This run uses the IHP SG13G2 PDK with a modified .lib file. The gates' delay, capacitance and power values were changed, so the results differ from those of the original IHP SG13G2. The other PDK files (.lef, .gds, wire RC) are unchanged.

**config.mk**
```make
export PLATFORM = ihp-sg13g2
export DESIGN_NAME = demux_reg
export DESIGN_NICKNAME = d
export VERILOG_FILES = /design/src/rtl/demux_reg.sv
export SDC_FILE = /design/constraint.sdc
export NUM_CORES = 1
export LEC_CHECK = 0
export BUFFER_PORTS_ARGS = -buffer_cell sg13g2_buf_2
export CAP_MARGIN = 40
export CORE_AREA = 24 24 87 90
export CTS_CLUSTER_SIZE = 7
export DETAILED_ROUTE_END_ITERATION = 8
export DIE_AREA = 0 0 111 114
export LIB_FILES = /design/modified/sg13g2_stdcell_typ_1p20V_25C.lib
export PLACE_DENSITY_LB_ADDON = 0.08
export SYNTH_ARGS = -nofsm -noshare
export SYNTH_HDL_FRONTEND = slang
export SYNTH_SLANG_ARGS = --single-unit
```
**constraint.sdc**
```tcl
create_clock -name clk -period 1.3 [get_ports clk]
set_input_delay 0.26 -clock clk [delete_from_list [all_inputs] [get_ports clk]]
set_output_delay 0.26 -clock clk [all_outputs]
set_load 0.01 [all_outputs]
```
**src/rtl/demux_reg.sv**
```systemverilog
// Registered 1-to-4 valid/ready demux with one holding slot per port; out-of-range selects are dropped and counted.
// Output is valid one cycle after acceptance; a stalled port only blocks transfers aimed at it.
module demux_reg #(
  parameter int WIDTH = 1
) (
  input  logic               clk,
  input  logic               reset,
  input  logic               in_valid,
  output logic               in_ready,
  input  logic [WIDTH-1:0]   in_data,
  input  logic [2:0]         in_sel,
  output logic [3:0]         out_valid,
  input  logic [3:0]         out_ready,
  output logic [4*WIDTH-1:0] out_data,
  output logic               drop_err,
  output logic [7:0]         drop_count
);

  logic [3:0]            slot_full;
  logic [3:0][WIDTH-1:0] slot_data;
  logic [3:0]            fill;
  logic [3:0]            drain;
  logic                  drop;
  logic [1:0]            port;

  assign port = in_sel[1:0];

  // A full slot can still accept when its consumer drains it at the same edge.
  always_comb begin
    in_ready = 1'b1;
    if (!in_sel[2]) begin
      in_ready = !slot_full[port] || out_ready[port];
    end
  end

  always_comb begin
    fill = 4'b0000;
    if (in_valid && in_ready && !in_sel[2]) begin
      fill[port] = 1'b1;
    end
  end

  assign drain = slot_full & out_ready;
  assign drop  = in_valid && in_sel[2];

  always_ff @(posedge clk or posedge reset) begin
    if (reset) begin
      slot_full <= 4'b0000;
      slot_data <= '0;
    end else begin
      for (int i = 0; i < 4; i++) begin
        if (fill[i]) begin
          slot_full[i] <= 1'b1;
          slot_data[i] <= in_data;
        end else if (drain[i]) begin
          slot_full[i] <= 1'b0;
        end
      end
    end
  end

  always_ff @(posedge clk or posedge reset) begin
    if (reset) begin
      drop_err   <= 1'b0;
      drop_count <= 8'd0;
    end else if (drop) begin
      drop_err <= 1'b1;
      if (drop_count != 8'hFF) begin
        drop_count <= drop_count + 8'd1;
      end
    end
  end

  assign out_valid = slot_full;
  assign out_data  = slot_data;

endmodule

```
**ihp-sg13g2_excerpts/config.mk**
```make
# Some lines of ihp-sg13g2/config.mk
# A value set with ?= is a default, which the design's own settings replace.
export DONT_USE_CELLS += \
sg13g2_lgcp_1 \
sg13g2_sighold \
sg13g2_slgcp_1 \
sg13g2_dfrbp_2
export IO_PLACER_V ?= Metal2
export IO_PLACER_H ?= Metal3
export CORE_MARGIN ?= 17.5
export PLACE_DENSITY ?= 0.65
export MIN_ROUTING_LAYER    ?= Metal2
export MAX_ROUTING_LAYER    ?= Metal5
```
**ihp-sg13g2_excerpts/tech.lef**
```lef
# Some lines of ihp-sg13g2/lef/sg13g2_tech.lef
LAYER Metal2
  TYPE ROUTING ;
  DIRECTION VERTICAL ;
  PITCH 0.48 ;
  WIDTH 0.20 ;
END Metal2
LAYER Metal3
  TYPE ROUTING ;
  DIRECTION HORIZONTAL ;
  PITCH 0.42 ;
  WIDTH 0.20 ;
END Metal3
LAYER Metal4
  TYPE ROUTING ;
  DIRECTION VERTICAL ;
  PITCH 0.48 ;
  WIDTH 0.20 ;
END Metal4
LAYER Metal5
  TYPE ROUTING ;
  DIRECTION HORIZONTAL ;
  PITCH 0.42 ;
  WIDTH 0.20 ;
END Metal5
# Some lines of ihp-sg13g2/lef/sg13g2_stdcell.lef
SITE CoreSite
  CLASS CORE ;
  SIZE 0.48 BY 3.78 ;
END CoreSite
```
**ihp-sg13g2_excerpts/setRC.tcl**
```tcl
# Some lines of ihp-sg13g2/setRC.tcl
# kohm/um and pF/um, for estimates until the routed wires are extracted.
set_layer_rc -layer Metal2 -resistance 2.53519E-03 -capacitance 1.69121E-04
set_layer_rc -layer Metal3 -resistance 1.54329E-03 -capacitance 1.82832E-04
set_layer_rc -layer Metal4 -resistance 6.31424E-04 -capacitance 1.66454E-04
set_layer_rc -layer Metal5 -resistance 6.84051E-04 -capacitance 8.57431E-05
set_wire_rc -signal -resistance 2.07259E-03 -capacitance 1.73072E-04
set_wire_rc -clock -resistance 2.48603E-03 -capacitance 1.44812E-04
```
**ihp-sg13g2_excerpts/modified/cells.lib**
```liberty
/* Modified .lib (not the original IHP SG13G2 values) */
/* An excerpt, not the whole library; the values are the modified ones that the flow read. It holds,
   for a selection of cell families, the type with the most total area after synthesis of the first
   run. It also covers part of the worst setup path after synthesis of the first run. Delay tables
   are given for some arcs of that path, cut to the rows and columns near its slews and loads.
   Further tables are examples, with their first few index points only. Everything else is left out.
   */
/* /design/modified/sg13g2_stdcell_typ_1p20V_25C.lib (modified) */
library (sg13g2_stdcell_typ_1p20V_25C) {
  delay_model : table_lookup;
  capacitive_load_unit (1,pf);
  leakage_power_unit : "1pW";
  time_unit : "1ns";
  voltage_unit : "1V";
  nom_voltage : 1.2;
  power_lut_template (POWER_7x7ds1) {
    variable_1 : input_transition_time;
    variable_2 : total_output_net_capacitance;
  }
  lu_table_template (TIMING_DELAY_7x7ds1) {
    variable_1 : input_net_transition;
    variable_2 : total_output_net_capacitance;
  }
  power_lut_template (passive_POWER_7x1ds1) {
    variable_1 : input_transition_time;
  }
  cell (sg13g2_a21oi_1) {
    area : 9.072;
    cell_leakage_power : 97.3055;
    pin (Y) {
      direction : "output";
      function : "!((A1*A2)+B1)";
      max_capacitance : 0.3;
      timing () {
        related_pin : "A1";
        timing_sense : negative_unate;
        timing_type : combinational;
        cell_rise (TIMING_DELAY_7x7ds1) {
          index_1 ("0.0186, 0.0966, 0.174");
          index_2 ("0.001, 0.0234, 0.039");
          values ( \
            "0.0370591, 0.141175, 0.212301", \
            "0.0573918, 0.166818, 0.238279", \
            "0.0685219, 0.188377, 0.260747" \
          );
        }
      }
    }
    pin (A1) {
      direction : "input";
      capacitance : 0.00262211;
    }
    pin (A2) {
      direction : "input";
      capacitance : 0.00265306;
    }
    pin (B1) {
      direction : "input";
      capacitance : 0.00250411;
    }
  }
  cell (sg13g2_and3_1) {
    area : 12.7008;
    cell_leakage_power : 124.663;
    pin (X) {
      direction : "output";
      function : "(A*B*C)";
      max_capacitance : 0.3;
      timing () {
        related_pin : "A";
        timing_sense : positive_unate;
        timing_type : combinational;
        cell_rise (TIMING_DELAY_7x7ds1) {
          index_1 ("0.0186, 0.0966, 0.174");
          index_2 ("0.001, 0.0234");
          values ( \
            "0.0584353, 0.10758", \
            "0.079105, 0.128582", \
            "0.0941519, 0.144626" \
          );
        }
      }
    }
    pin (A) {
      direction : "input";
      capacitance : 0.00207929;
    }
    pin (B) {
      direction : "input";
      capacitance : 0.00206182;
    }
    pin (C) {
      direction : "input";
      capacitance : 0.00206843;
    }
  }
  cell (sg13g2_buf_8) {
    area : 23.5872;
    cell_leakage_power : 540.298;
    pin (X) {
      direction : "output";
      function : "A";
      max_capacitance : 2.4;
      timing () {
        related_pin : "A";
        timing_sense : positive_unate;
        timing_type : combinational;
        cell_rise (TIMING_DELAY_7x7ds1) {
          index_1 ("0.0186, 0.0966");
          index_2 ("0.001, 0.1872, 0.312");
          values ( \
            "0.0564291, 0.129998, 0.174304", \
            "0.0946153, 0.169372, 0.213527" \
          );
        }
      }
    }
    pin (A) {
      direction : "input";
      capacitance : 0.0101933;
    }
  }
  cell (sg13g2_dfrbpq_1) {
    area : 48.9888;
    cell_leakage_power : 469.675;
    pin (Q) {
      direction : "output";
      function : "IQ";
      max_capacitance : 0.3;
      timing () {
        related_pin : "CLK";
        timing_sense : non_unate;
        timing_type : rising_edge;
        cell_rise (TIMING_DELAY_7x7ds1) {
          index_1 ("0.0186, 0.0966");
          index_2 ("0.001, 0.0234");
          values ( \
            "0.128176, 0.181676", \
            "0.158984, 0.212956" \
          );
        }
      }
    }
    pin (CLK) {
      direction : "input";
      capacitance : 0.00340671;
      internal_power () {
        rise_power (passive_POWER_7x1ds1) {
          index_1 ("0.0186, 0.0966");
          values ( \
            "0.0144713, 0.0139653" \
          );
        }
      }
    }
    pin (D) {
      direction : "input";
      capacitance : 0.00174613;
    }
    pin (RESET_B) {
      direction : "input";
      capacitance : 0.00625659;
    }
    ff (IQ,IQN) {
      clear : "RESET_B'";
      clocked_on : "CLK";
      next_state : "D";
    }
  }
  cell (sg13g2_inv_1) {
    area : 5.4432;
    cell_leakage_power : 40.9521;
    pin (Y) {
      direction : "output";
      function : "!(A)";
      max_capacitance : 0.3;
      timing () {
        related_pin : "A";
        timing_sense : negative_unate;
        timing_type : combinational;
        cell_rise (TIMING_DELAY_7x7ds1) {
          index_1 ("0.0186, 0.0966, 0.174");
          index_2 ("0.001, 0.0234");
          values ( \
            "0.0168631, 0.0696155", \
            "0.0326634, 0.104451", \
            "0.0405566, 0.132045" \
          );
        }
      }
    }
    pin (A) {
      direction : "input";
      capacitance : 0.0025807;
    }
  }
  cell (sg13g2_mux2_1) {
    area : 18.144;
    cell_leakage_power : 270.973;
    pin (X) {
      direction : "output";
      function : "(!S*A0)+(S*A1)";
      max_capacitance : 0.3;
      internal_power () {
        related_pin : "S";
        rise_power (POWER_7x7ds1) {
          index_1 ("0.0186, 0.0966");
          index_2 ("0.001, 0.0234");
          values ( \
            "0.00698911, 0.00728217", \
            "0.00691878, 0.00719698" \
          );
        }
      }
    }
    pin (A0) {
      direction : "input";
      capacitance : 0.00239127;
    }
    pin (A1) {
      direction : "input";
      capacitance : 0.00248076;
    }
    pin (S) {
      direction : "input";
      capacitance : 0.00434327;
    }
  }
  cell (sg13g2_mux4_1) {
    area : 38.1024;
    pin (X) {
      direction : "output";
      function : "(A0*(!S0*!S1))+(A1*(S0*!S1))+(A2*(!S0*S1))+(A3*(S0*S1))";
      max_capacitance : 0.3;
      timing () {
        related_pin : "A3";
        timing_sense : positive_unate;
        timing_type : combinational;
        cell_fall (TIMING_DELAY_7x7ds1) {
          index_1 ("0.0186, 0.0966");
          index_2 ("0.001, 0.0234");
          values ( \
            "0.176795, 0.260169", \
            "0.208295, 0.291523" \
          );
        }
      }
    }
    pin (A0) {
      direction : "input";
      capacitance : 0.00239286;
    }
    pin (A1) {
      direction : "input";
      capacitance : 0.00237338;
    }
    pin (A2) {
      direction : "input";
      capacitance : 0.0023917;
    }
    pin (A3) {
      direction : "input";
      capacitance : 0.00244482;
    }
    pin (S0) {
      direction : "input";
      capacitance : 0.00709395;
    }
    pin (S1) {
      direction : "input";
      capacitance : 0.00431552;
    }
  }
  cell (sg13g2_nand2_1) {
    area : 7.2576;
    cell_leakage_power : 77.9958;
    pin (Y) {
      direction : "output";
      function : "!(A*B)";
      max_capacitance : 0.3;
      internal_power () {
        related_pin : "B";
        rise_power (POWER_7x7ds1) {
          index_1 ("0.0186, 0.0966");
          index_2 ("0.001, 0.0234, 0.039");
          values ( \
            "0.00255114, 0.0027441, 0.00271182", \
            "0.00235163, 0.00256606, 0.00257286" \
          );
        }
      }
    }
    pin (A) {
      direction : "input";
      capacitance : 0.0026262;
    }
    pin (B) {
      direction : "input";
      capacitance : 0.00271009;
    }
  }
  cell (sg13g2_nand2b_1) {
    area : 9.072;
    pin (Y) {
      direction : "output";
      function : "!(!A_N*B)";
      max_capacitance : 0.3;
      timing () {
        related_pin : "A_N";
        timing_sense : positive_unate;
        timing_type : combinational;
        cell_fall (TIMING_DELAY_7x7ds1) {
          index_1 ("0.0186, 0.0966");
          index_2 ("0.001, 0.0234");
          values ( \
            "0.0538793, 0.13647", \
            "0.081578, 0.164679" \
          );
        }
      }
    }
    pin (A_N) {
      direction : "input";
      capacitance : 0.00204038;
    }
    pin (B) {
      direction : "input";
      capacitance : 0.00275309;
    }
  }
  cell (sg13g2_nor2b_2) {
    area : 12.7008;
    cell_leakage_power : 208.079;
    pin (Y) {
      direction : "output";
      function : "!(A+!B_N)";
      max_capacitance : 0.6;
      timing () {
        related_pin : "A";
        timing_sense : negative_unate;
        timing_type : combinational;
        cell_rise (TIMING_DELAY_7x7ds1) {
          index_1 ("0.0186, 0.0966, 0.174");
          index_2 ("0.001, 0.0468");
          values ( \
            "0.0261136, 0.14188", \
            "0.0436095, 0.171907", \
            "0.0524477, 0.200449" \
          );
        }
      }
    }
    pin (A) {
      direction : "input";
      capacitance : 0.00623882;
    }
    pin (B_N) {
      direction : "input";
      capacitance : 0.00294852;
    }
  }
  cell (sg13g2_o21ai_1) {
    area : 9.072;
    cell_leakage_power : 106.378;
    pin (Y) {
      direction : "output";
      function : "!((A1+A2)*B1)";
      max_capacitance : 0.3;
      timing () {
        related_pin : "A1";
        timing_sense : negative_unate;
        timing_type : combinational;
        cell_rise (TIMING_DELAY_7x7ds1) {
          index_1 ("0.0186, 0.0966, 0.174");
          index_2 ("0.001, 0.0234, 0.039");
          values ( \
            "0.0494627, 0.165484, 0.244928", \
            "0.0705577, 0.189464, 0.269117", \
            "0.0842742, 0.209986, 0.289931" \
          );
        }
      }
    }
    pin (A1) {
      direction : "input";
      capacitance : 0.00380985;
    }
    pin (A2) {
      direction : "input";
      capacitance : 0.00377488;
    }
    pin (B1) {
      direction : "input";
      capacitance : 0.00362688;
    }
  }
  cell (sg13g2_or2_1) {
    area : 9.072;
    cell_leakage_power : 136.725;
    pin (X) {
      direction : "output";
      function : "(A+B)";
      max_capacitance : 0.3;
      timing () {
        related_pin : "B";
        timing_sense : positive_unate;
        timing_type : combinational;
        cell_fall (TIMING_DELAY_7x7ds1) {
          index_1 ("0.0186, 0.0966, 0.174");
          index_2 ("0.001, 0.0234");
          values ( \
            "0.0653724, 0.114604", \
            "0.0896625, 0.139552", \
            "0.10689, 0.157931" \
          );
        }
      }
    }
    pin (A) {
      direction : "input";
      capacitance : 0.00271563;
    }
    pin (B) {
      direction : "input";
      capacitance : 0.00252683;
    }
  }
  cell (sg13g2_xnor2_1) {
    area : 14.5152;
    cell_leakage_power : 223.982;
    pin (Y) {
      direction : "output";
      function : "!(A^B)";
      max_capacitance : 0.3;
      timing () {
        related_pin : "A";
        timing_sense : non_unate;
        timing_type : combinational;
        cell_rise (TIMING_DELAY_7x7ds1) {
          index_1 ("0.0186, 0.0966, 0.174");
          index_2 ("0.001, 0.0234");
          values ( \
            "0.0527642, 0.180823", \
            "0.0794797, 0.212026", \
            "0.0960758, 0.238976" \
          );
        }
      }
    }
    pin (A) {
      direction : "input";
      capacitance : 0.00618397;
    }
    pin (B) {
      direction : "input";
      capacitance : 0.00559714;
    }
  }
}
```
The following results are with the modified .lib, not the original.
Word-level counts from Yosys, hierarchy flattened. Cells that the tools add are included.

Equal/unequal tests: 1. Order comparisons: 2. Bitwise operators: 1. Add/subtract/negate cells: 1. Reductions and logical operators: 12. Multiplexer cells: 16.

Operators with widths (count): 1-bit 2-to-1 mux (12); 8-bit by 1-bit adder with 8-bit output (second input constant) (1); 8-bit != test (second input constant) (1); 2-bit nonzero test (4); 4-bit AND (1); 1-bit binary-select mux with 2-bit select (2); 1-bit logical AND (4); 4-bit 2-to-1 mux (1); 2-bit by 3-bit less-than comparator with 1-bit output (second input constant) (1); 1-bit demux with 2-bit select (1); 2-bit by 1-bit >= comparator with 1-bit output (second input constant) (1); 1-bit zero test (2); 2-bit AND reduction (1); 1-bit logical OR (1).

Word-level logic and storage cells: 43. Flip-flop bits (word level): 17. Output and inout port bits: 18. Input port bits: 11.

Logic depth before layout (Yosys ltp). Gate-level depths: netlist of the first run.

Depth after elaboration: 9. Depth in mapped cells: 4. Mapped depth without buffers: 3.

Worst setup path before layout of the first run. No wires, ideal clock.

Kind: in2out. Start: in out_ready[3]. End: out in_ready. Arrival: 619 ps. Path slack: 421 ps. Stages: 3. Cells stage by stage: nand2b_1 -> mux4_1 -> or2_1.

Word-level cells in the longest chain between the ends: 4.

RTL lines: start: declaration (line 13) `input logic [3:0] out_ready,`; 1-bit binary-select mux with 2-bit select (line 32) `in_ready = !slot_full[port] || out_ready[port];`; 1-bit 2-to-1 mux (implied by the code) (line 32); 1-bit logical OR (line 32); 1-bit 2-to-1 mux (line 31) `if (!in_sel[2]) begin`; end: declaration (line 9) `output logic in_ready,`.

No other way between the ends. The select of a mux whose other input is x is not followed.

Worst setup path after layout of the first run.
Start: reg slot_full[1], in the netlist out_valid[1]. End: out in_ready.

Word-level cells in the longest chain between the ends: 5.

RTL lines: start: declaration (line 19) `logic [3:0] slot_full;`; start signal: assignment (line 48) `slot_full <= 4'b0000;`; start signal: indexed assignment (line 53) `slot_full[i] <= 1'b1;`; start signal: indexed assignment (line 56) `slot_full[i] <= 1'b0;`; 1-bit binary-select mux with 2-bit select (line 32); 1-bit 2-to-1 mux (implied by the code) (line 32); 1-bit zero test (line 32); 1-bit logical OR (line 32); 1-bit 2-to-1 mux (line 31).

No other way between the ends. The select of a mux whose other input is x is not followed.

Use of the excerpt's cells after synthesis of the first run.
Cells by type: dfrbpq_1 (count 17, area of all instances 832.8 um^2); mux2_1 (count 8, area of all instances 145.2 um^2); nand2_1 (count 11, area of all instances 79.8 um^2); nand2b_1 (count 5, area of all instances 45.4 um^2); mux4_1 (count 1, area of all instances 38.1 um^2); a21oi_1 (count 4, area of all instances 36.3 um^2); inv_1 (count 5, area of all instances 27.2 um^2); o21ai_1 (count 3, area of all instances 27.2 um^2); and3_1 (count 2, area of all instances 25.4 um^2); buf_8 (count 1, area of all instances 23.6 um^2); or2_1 (count 2, area of all instances 18.1 um^2); xnor2_1 (count 1, area of all instances 14.5 um^2); nor2b_2 (count 1, area of all instances 12.7 um^2); other types (6) (count 12, area of all instances 121.6 um^2); total (count 73, area of all instances 1447.9 um^2).

Slew, load and delay along the worst setup path after synthesis of the first run. No wires, ideal clock.

Kind: in2out. Arrival at the input port: 0.2600 ns.

Arcs: nand2b_1 (pins A_N to Y, edges fall to fall, input transition 0.0000 ns, output load 0.0077 pF, cell delay 0.0718 ns, output arrival 0.3318 ns); mux4_1 (pins A3 to X, edges fall to fall, input transition 0.0523 ns, output load 0.0025 pF, cell delay 0.1959 ns, output arrival 0.5276 ns); or2_1 (pins B to X, edges fall to fall, input transition 0.0380 ns, output load 0.0100 pF, cell delay 0.0913 ns, output arrival 0.6189 ns).

Arrival: 0.6189 ns. Required time: 1.0400 ns. Path slack: 0.4211 ns.

The following results are with the modified .lib, not the original.
==> qor.yml, run 1 <==
route:
  drt.antenna.violating_nets: 0
  route.metal3.wl_um: 1459
  drc: 0
  drt_iter0_drc: 19
  wirelength_um: 2840
  routed-wl-metal4_um: 0
  routedWlPerCell_um: 25.82
  route.vias.total: 609
  via_per_inst: 5.536
  drt_first_pass_iters: 3
  wl_metal2_um: 1380
  dr.max_layer_used: "Metal3"
sta:
  drv_fanout: 0
  drv_slew: 0
  max_slew_margin_pct: 92.49
  finalSetupViolCount: 0
  tightest_slew_ns: 0.1883
  hold_viol: 0
  min_period_over_period_pct: 82.36
  tns_ns: 0
  grt_setup_unrepaired: "no"
  fmax_mhz: 933.9
  period_needed_ns: 1.071
  skew_ns: 0.01191
floorplan:
  die_area_mm2: 0.01265
  ios: 29
  die_w_um: 111
  row_count: 16
  core_area_mm2: 0.003803
  num_tap_cells: 0
  start_util_pct: 38.07
  fp.dieH_um: 114
clock_network:
  clk_latency_ns: 0.20
  cts_made_buffers: 5
  clockBufferDepth: 2
  path_clk_slew_ns: 0.07
  cts_sinks: 17
  root_buffer: "buf_2"
  cts_htree_levels: 2
  hold_buffers: 0
  post-cts-setup-buffer-count: 0
  cts_resized: 0
  cts_tree: "done"
setup_path:
  reg2reg_slack_ns: 0.58
  start_kind: "flop"
  worst-path-max-fanout: 3
  end_kind: "output port"
  cp.arrival_ns: 0.81
  critPathKind: "reg2out"
  crit_required_ns: 1.04
placement:
  place_area_mm2: 0.001695
  hpwl_um: 2318
  io_buffer_count: 28
  globalplace.congestion: 0.5158
global_route:
  grt_use_total_pct: 3.311
  grt_pass1_vias: 658
  grt_overflow: 0
  antenna_found_initial: 0
  grt_max_degree: 8
  grt_pass1_wl_um: 4204
yosys:
  avgSynthCellArea_um2: 19.83
  synth_most_common_cell: "dfrbpq_1"
  yosys.area.top_type: "dfrbpq_1"
  yosys_warnings: 1
  synth.distinct_cells: 19
  yosys-top-cells-area: "dfrbpq_1 (58%), mux2_1 (10%), nand2_1 (5.5%)"
  ys_ff_latch: 17
  ys.flop_type: "dfrbpq_1"
  synth_commonest_cells: "dfrbpq_1 (17), nand2_1 (11), mux2_1 (8)"
  synth_top_area_share_pct: 57.52
  synth.yosys.seq_area_share_pct: 57.52
  postSynthCellCount: 73
  syn_area_mm2: 0.001448
  synth.net_count: 84
power:
  p_leak_nw: 118.5
  cellPowerDensity_mw_per_mm2: 995.0
  vdd_drop_max_uv: 4161
status:
  status: "completed"
finish:
  area_delta_synth_final_pct: 22.06
  antenna_cells: 0
  fin_util_pct: 46.47
  fin_nets: 120
  drive_gt1_share_pct: 34.55
  final_area_mm2: 0.001767
flow_run:
  max_cap_viol_count: 0
min_path:
  hold_class: "in2reg"
[layer usage]
| metal | GRT usage (%) | up-vias |
|---|---|---|
| Metal5 | 0 | - |
| Metal4 | 0 | 0 |
| Metal3 | 6.081 | 0 |
| Metal2 | 7.289 | 273 |
| Metal1 | - | 336 |
[registers in the layout, indices dropped and copies added (netlist names)]
register,count
drop_count,8
drop_err,1
out_valid,4
out_data,4
[cells by family (layout without fill, tap and decap cells)]
logic type      count (synthesis)  count (layout)  share of synthesized area [%]
buf+inv                         6              43                          3.509
mux                             9               9                          12.66
xor+xnor                        1               1                          1.003
flops                          17              17                          57.52
compound gates                  8               8                          5.263
simple gates                   32              32                          20.05
[where the power goes]
group          switching (mW)  internal (mW)
Sequential             0.0717           1.11
Clock                   0.135          0.170
Combinational           0.111          0.161
Total                   0.318           1.44
[cell usage in the layout, fill, tap and decap left out]
master / instances
mux2_1: 8
nand2b_1: 5
and3_1: 2
a21o_1: 1
buf_2: 37
nand2_1: 11
or2_1: 2
nor2b_2: 1
mux4_1: 1
inv_1: 5
nor2_1: 1
nor2b_1: 1
and4_1: 1
a21oi_1: 4
nand4_1: 3
nand3_1: 5
dfrbpq_1: 17
buf_1: 1
o21ai_1: 3
xnor2_1: 1
[stage by stage]
stage	std cells	hold slack, ns	power [mW]	setup slack, ns
finish	110	0.2273	1.758	0.2293
global route	110	0.2056	1.831	0.1392
CTS	110	0.2206	1.777	0.2081
detailed placement	102	0.2292	1.479	0.2467
global placement	102	0.2195	1.476	0.2479
floorplan	73	0.2308	1.317	0.4211
[worst max-delay path: stages (launching register included)]
cell      delay, ns
dfrbpq_1       0.16
nand2b_1       0.08
mux4_1         0.21
or2_1          0.08
buf_2          0.08
[layout make-up]
type,count,area (um2)
multi-input combinational,50,564.3
clock buffer,8,72.58
sequential,17,832.8
inverter,5,27.22
fill,246,2036
timing repair buffer,30,270.3
[path summary, 6_finish.rpt]
| path | from | to | cells after the start |
|---|---|---|---|
| worst min register to register | drop_err | drop_err | 1 |
| max in group asynchronous | reset | out_valid[0] | 3 |
| worst max register to register | drop_count[1] | drop_count[6] | 3 |
| worst min-delay path | in_valid | drop_count[0] | 3 |
| min in group asynchronous | reset | drop_count[0] | 2 |
| worst max-delay path | out_valid[1] | in_ready | 4 |
No activity file was read; power rests on OpenSTA's default activity.
==> run 2, diff against run 1 <==
==> constraint.sdc (replaced) <==
create_clock -name clk -period 1.02 [get_ports clk]
set_input_delay 0.204 -clock clk [delete_from_list [all_inputs] [get_ports clk]]
set_output_delay 0.204 -clock clk [all_outputs]
set_load 0.01 [all_outputs]
The following results are with the modified .lib, not the original.
==> run 2 against run 1 <==
Die area is the same. Cell count grew 3.6%. Total power grew 28%. Routed wire length grew 0.21%. Worst setup slack lost 0.22 ns. Sequential cell count is the same. Critical path depth is the same.
==> qor.yml, run 2 (synthesized netlist as in run 1, its figures left out) <==
sta:
  grt_setup_unrepaired: "yes"  # was no
  drv_slew: 0  # unchanged
  max_slew_margin_pct: 94.37  # was 92.49%
  drv_fanout: 0  # unchanged
  min_period_over_period_pct: 99.31
  tightest_slew_ns: 0.1411  # was 0.1883 ns
  hold_viol: 0  # unchanged
  holdWs_ns: 0.1781  # was 0.2273 ns
  period_needed_ns: 1.013
  finalSetupViolCount: 0  # unchanged
  skew_ns: 0.01180  # was 0.01191 ns
  fmax_mhz: 987.2
setup_path:
  r2r-end: "drop_count[6]"  # unchanged
  crit_chain: "nand2b_1 -> mux4_1 -> or2_1 -> buf_2"  # unchanged
  worst-path-max-fanout: 3  # unchanged
  reg2reg_from: "drop_count[1]"  # unchanged
  cp.arrival_ns: 0.81  # about the same
  start_kind: "flop"  # unchanged
  slowest_stage: "mux4_1"  # unchanged
  max_stage_delay_ns: 0.21  # about the same
  crit_start: "out_valid[0]"  # was out_valid[1]
  critPathKind: "reg2out"  # unchanged
  reg2reg_slack_ns: 0.31  # was 0.58 ns
  worstRegToRegCells: 3  # unchanged
  crit_required_ns: 0.82  # was 1.04 ns
  end_kind: "output port"  # unchanged
min_path:
  hold_path_end: "drop_count[0]"  # unchanged
  min_from: "in_valid"  # unchanged
  hold_class: "in2reg"  # unchanged
  min_path_cells: 3  # unchanged
power:
  p_leak_nw: 117.5  # was 118.5 nW
  total_power_mw: 2.251  # was 1.758 mW
  vdd_drop_max_uv: 15150  # was 4161 uV
  cellPowerDensity_mw_per_mm2: 1251  # was 995.0 mW/mm2
finish:
  largest_register_ffs: 8  # unchanged
  area_delta_synth_final_pct: 24.31  # was 22.06%
  multiInputGateArea_um2: 564.3  # unchanged
  final_cell_mix: "buf_2 (38), dfrbpq_1 (16), nand2_1 (11)"  # was buf_2 (37), dfrbpq_1 (17), nand2_1 (11)
  final_common_cell: "buf_2"  # unchanged
  antenna_cells: 0  # unchanged
  regMostFlops: "drop_count"  # unchanged
  final-seq-area_um2: 834.6  # was 832.8 um2
  fin_nets: 124  # was 120
  drive_gt1_share_pct: 35.09  # was 34.55%
  fillers: 243  # was 246
clock_network:
  cts_made_buffers: 5  # unchanged
  root_buffer: "buf_2"  # unchanged
  clockBufferDepth: 2  # unchanged
  path_clk_slew_ns: 0.07  # about the same
  clk_latency_ns: 0.20  # about the same
  cts_tree: "done"  # unchanged
  cts_htree_levels: 2  # unchanged
  cts_sinks: 17  # unchanged
  hold_buffers: 0  # unchanged
placement:
  globalplace.congestion: 0.5157  # was 0.5158
  hpwl_um: 2282  # was 2318 um
  io_buffer_count: 28  # unchanged
route:
  routed-wl-metal4_um: 0  # unchanged
  drt_iter0_drc: 26  # was 19
  route.metal3.wl_um: 1493  # was 1459 um
  drt_first_pass_iters: 3  # unchanged
  wl_metal2_um: 1352  # was 1380 um
  via_per_inst: 5.518  # was 5.536
  wirelength_um: 2846  # was 2840 um
  route.vias.total: 629  # was 609
  routedWlPerCell_um: 24.96  # was 25.82 um
  drc: 0  # unchanged
  drt.antenna.violating_nets: 0  # unchanged
global_route:
  grt_pass1_wl_um: 4449  # was 4204 um
  grt_use_total_pct: 3.418  # was 3.311%
  antenna_found_initial: 0  # unchanged
  grt_overflow: 0  # unchanged
  grt_pass1_vias: 755  # was 658
  grt_max_degree: 8  # unchanged
floorplan:
  ios: 29  # unchanged
  num_tap_cells: 0  # unchanged
  die_w_um: 111  # unchanged
  core_area_mm2: 0.003803  # unchanged
  row_count: 16  # unchanged
  start_util_pct: 38.07  # unchanged
  fp.dieH_um: 114  # unchanged
  die_area_mm2: 0.01265  # unchanged
status:
  status: "completed"  # unchanged
flow_run:
  max_cap_viol_count: 0  # unchanged
run 2: changes by cell type in the layout (fill, tap and decap cells not counted), sizes merged:
cell,previous run,this run
buf,38,42
run 2: repair_timing:
action                                  CTS  global route
resized for setup                         0             1
endpoints found under the setup margin    1             1
gates cloned                              0             0
setup buffers                             3             1
run 2: report_power, final:
part	switching [mW]	internal, mW
Combinational	0.144	0.209
Sequential	0.0921	1.42
Clock	0.175	0.216
Total	0.411	1.84
run 2: cell type report:
cell class | instances | share of cell area, %
multi-input cells | 50 | 31.35
clock buffers | 8 | 4.032
repair buffers | 34 | 16.73
inverters | 5 | 1.512
flip-flops and latches | 17 | 46.37
run 2: routing by layer:
metal   global-route usage, %  part of all wire [%]  up-vias
Metal4                      0                     0        0
Metal2                  7.482                    48      282
Metal3                  6.309                    52        0
Metal5                      0                     0        -
Metal1                      -                     -      347
run 2: worst max-delay path by stage:
stage	slack (ns)	depth (start not counted)	end
after CTS	-0.008	4	in_ready
after detailed placement	0.08	5	in_ready
after global placement	0.08	5	in_ready
final	0.007	4	in_ready
after global routing	-0.07	4	in_ready
after floorplan	0.25	3	in_ready
run 2: worst max-delay path, delay by kind of cell (launching register included):
| kind | cells | cell delay (ns) |
|---|---|---|
| mux | 1 | 0.21 |
| simple gates | 2 | 0.16 |
| flops | 1 | 0.16 |
| buf+inv | 1 | 0.08 |
run 2: per-stage QoR:
step	instances	setup WS [ns]	area (um2)	TNS, ns	util [%]
6_report	114	0.007080	1800	0	47.33
5_1_grt	114	-0.06527	1800	-0.06527	47.33
4_1_cts	113	-0.008259	1791	-0.008259	47.09
3_5_place_dp	102	0.07751	1696	0	44.61
3_3_place_gp	102	0.07938	1696	0	44.61
2_1_floorplan	73	0.2531	1448	0	-
==> run 3, diff against run 2 <==
--- a/config.mk
+++ b/config.mk
@@ -7,12 +7,12 @@
 export LEC_CHECK = 0
 export BUFFER_PORTS_ARGS = -buffer_cell sg13g2_buf_2
 export CAP_MARGIN = 40
-export CORE_AREA = 24 24 87 90
+export CORE_AREA = 18 18 81 84
 export CTS_CLUSTER_SIZE = 7
 export DETAILED_ROUTE_END_ITERATION = 8
-export DIE_AREA = 0 0 111 114
+export DIE_AREA = 0 0 99 102
 export LIB_FILES = /design/modified/sg13g2_stdcell_typ_1p20V_25C.lib
-export PLACE_DENSITY_LB_ADDON = 0.08
+export PLACE_DENSITY_LB_ADDON = 0.15
 export SYNTH_ARGS = -nofsm -noshare
 export SYNTH_HDL_FRONTEND = slang
 export SYNTH_SLANG_ARGS = --single-unit
The following results are with the modified .lib, not the original.
==> run 3 against run 2 <==
The flow now finishes with violations (setup timing). Combinational power fell by 2%. Die area fell by 20%. Clock skew fell by 0.0057 ns. Critical endpoint unchanged. Utilization fell by 2.9 points. Count of clock-buffer cells in the layout did not move. Highest routed layer is now Metal4. Largest cell class unchanged. Routed wire length fell by 4.7%. Worst hold slack improved by 0.0093 ns.
==> qor.yml, run 3 (synthesized netlist as in run 1, its figures left out) <==
status:
  status: "complete, but fails checks"  # was completed
  violations: "setup timing"
finish:
  area_delta_synth_final_pct: 23.06  # was 24.31%
  multiInputGateArea_um2: 564.3  # unchanged
  final_common_cell: "buf_2"  # unchanged
  antenna_cells: 0  # unchanged
  fin_nets: 121  # was 124
  regMostFlops: "drop_count"  # unchanged
  fillers: 261  # was 243
  largest_register_ffs: 8  # unchanged
  final-seq-area_um2: 832.8  # was 834.6 um2
  drive_gt1_share_pct: 35.14  # was 35.09%
  final_cell_mix: "buf_2 (37), dfrbpq_1 (17), nand2_1 (11)"  # was buf_2 (38), dfrbpq_1 (16), nand2_1 (11)
  fin_util_pct: 44.43  # was 47.33%
  final_cells: 111  # was 114
clock_network:
  clockBufferDepth: 2  # unchanged
  cts_made_buffers: 5  # unchanged
  clk_latency_ns: 0.19  # was 0.20 ns
  path_clk_slew_ns: 0.06  # was 0.07 ns
  cts_htree_levels: 2  # unchanged
  root_buffer: "buf_2"  # unchanged
  cts_sinks: 17  # unchanged
  hold_buffers: 0  # unchanged
  cts_tree: "done"  # unchanged
sta:
  fmax_mhz: 971.8  # was 987.2 MHz
  tightest_slew_ns: 0.1737  # was 0.1411 ns
  grt_setup_unrepaired: "yes"  # unchanged
  drv_fanout: 0  # unchanged
  worst_slack_ns: -0.009057  # was 0.007080 ns
  hold_viol: 0  # unchanged
  max_slew_margin_pct: 93.07  # was 94.37%
  drv_slew: 0  # unchanged
  skew_ns: 0.006053  # was 0.01180 ns
  min_period_over_period_pct: 100.9  # was 99.31%
  period_needed_ns: 1.029  # was 1.013 ns
  tns_ns: -0.009057  # was 0 ns
  holdWs_ns: 0.1874  # was 0.1781 ns
  finalSetupViolCount: 1  # was 0
floorplan:
  die_area_mm2: 0.01010  # was 0.01265 mm2
  start_util_pct: 36.11  # was 38.07%
  fp.dieH_um: 102  # was 114 um
  num_tap_cells: 0  # unchanged
  die_w_um: 99  # was 111 um
  core_area_mm2: 0.004010  # was 0.003803 mm2
  row_count: 17  # was 16
  ios: 29  # unchanged
power:
  cellPowerDensity_mw_per_mm2: 1259  # was 1251 mW/mm2
  p_leak_nw: 130.2  # was 117.5 nW
  vdd_drop_max_uv: 14840  # was 15150 uV
placement:
  hpwl_um: 2123  # was 2282 um
  io_buffer_count: 28  # unchanged
  globalplace.congestion: 0.4753  # was 0.5157
  dp.cells: 102  # unchanged
route:
  drc: 0  # unchanged
  route.vias.total: 610  # was 629
  drt.antenna.violating_nets: 0  # unchanged
  drt_iter0_drc: 42  # was 26
  routedWlPerCell_um: 24.43  # was 24.96 um
  wirelength_um: 2712  # was 2846 um
  drt_first_pass_iters: 4  # was 3
  via_per_inst: 5.495  # was 5.518
global_route:
  grt_use_total_pct: 4.068  # was 3.418%
  grt_pass1_wl_um: 4262  # was 4449 um
  grt_pass1_vias: 698  # was 755
  grt_max_degree: 8  # unchanged
  antenna_found_initial: 0  # unchanged
  grt_overflow: 0  # unchanged
min_path:
  min_from: "in_valid"  # unchanged
  min_path_cells: 3  # unchanged
  hold_class: "in2reg"  # unchanged
setup_path:
  worst-path-max-fanout: 3  # unchanged
  start_kind: "flop"  # unchanged
  crit_required_ns: 0.82  # about the same
  cp.arrival_ns: 0.83  # was 0.81 ns
  reg2reg_from: "drop_count[1]"  # unchanged
  worstRegToRegCells: 3  # unchanged
  crit_start: "out_valid[3]"  # was out_valid[0]
  end_kind: "output port"  # unchanged
  critPathKind: "reg2out"  # unchanged
flow_run:
  max_cap_viol_count: 0  # unchanged
[run 3: cell type report]
| cell class | count | area share (%) |
|---|---|---|
| flip-flops and latches | 17 | 46.74 |
| repair buffers | 31 | 15.99 |
| inverters | 5 | 1.527 |
| clock buffers | 8 | 4.073 |
| multi-input cells | 50 | 31.67 |
[run 3: path summary, 6_finish.rpt]
check,end,slack (ns)
max in group asynchronous,out_data[3],0.52
min,drop_count[0],0.19
min in group asynchronous,drop_count[2],0.31
min reg2reg,drop_err,0.24
max,in_ready,-0.009
max reg2reg,drop_count[6],0.32
[run 3: layer usage]
metal | up-vias | routed length, um | track usage, %
Metal1 | 338 | - | -
Metal2 | 270 | 1479 | 9.497
Metal3 | 2 | 1228 | 6.986
Metal4 | 0 | 4 | 0
Metal5 | - | 0 | 0
[run 3: critical path, stage by stage (launching register included)]
cell and delay (ns):
dfrbpq_1 0.16, nand2b_1 0.08, mux4_1 0.22, or2_1 0.08, buf_2 0.08
[run 3: timing repair]
item | CTS | global route
endpoints found under the setup margin | 1 | 1
setup buffers | 1 | 0
endpoints found under the hold margin | 0 | 0
gates resized for setup | 0 | 0
[run 3: power by group]
group	switching [mW]	internal, mW
registers	0.0952	1.41
logic	0.138	0.208
clock network	0.172	0.216
[run 3: metrics by stage]
step	worst slack (ns)	cell area (um2)	power [mW]
2_1_floorplan	0.2531	1448	1.679
3_3_place_gp	0.08768	1702	1.874
3_5_place_dp	0.07672	1702	1.887
4_1_cts	-0.02075	1782	2.262
5_1_grt	-0.08405	1782	2.334
6_report	-0.009057	1782	2.243
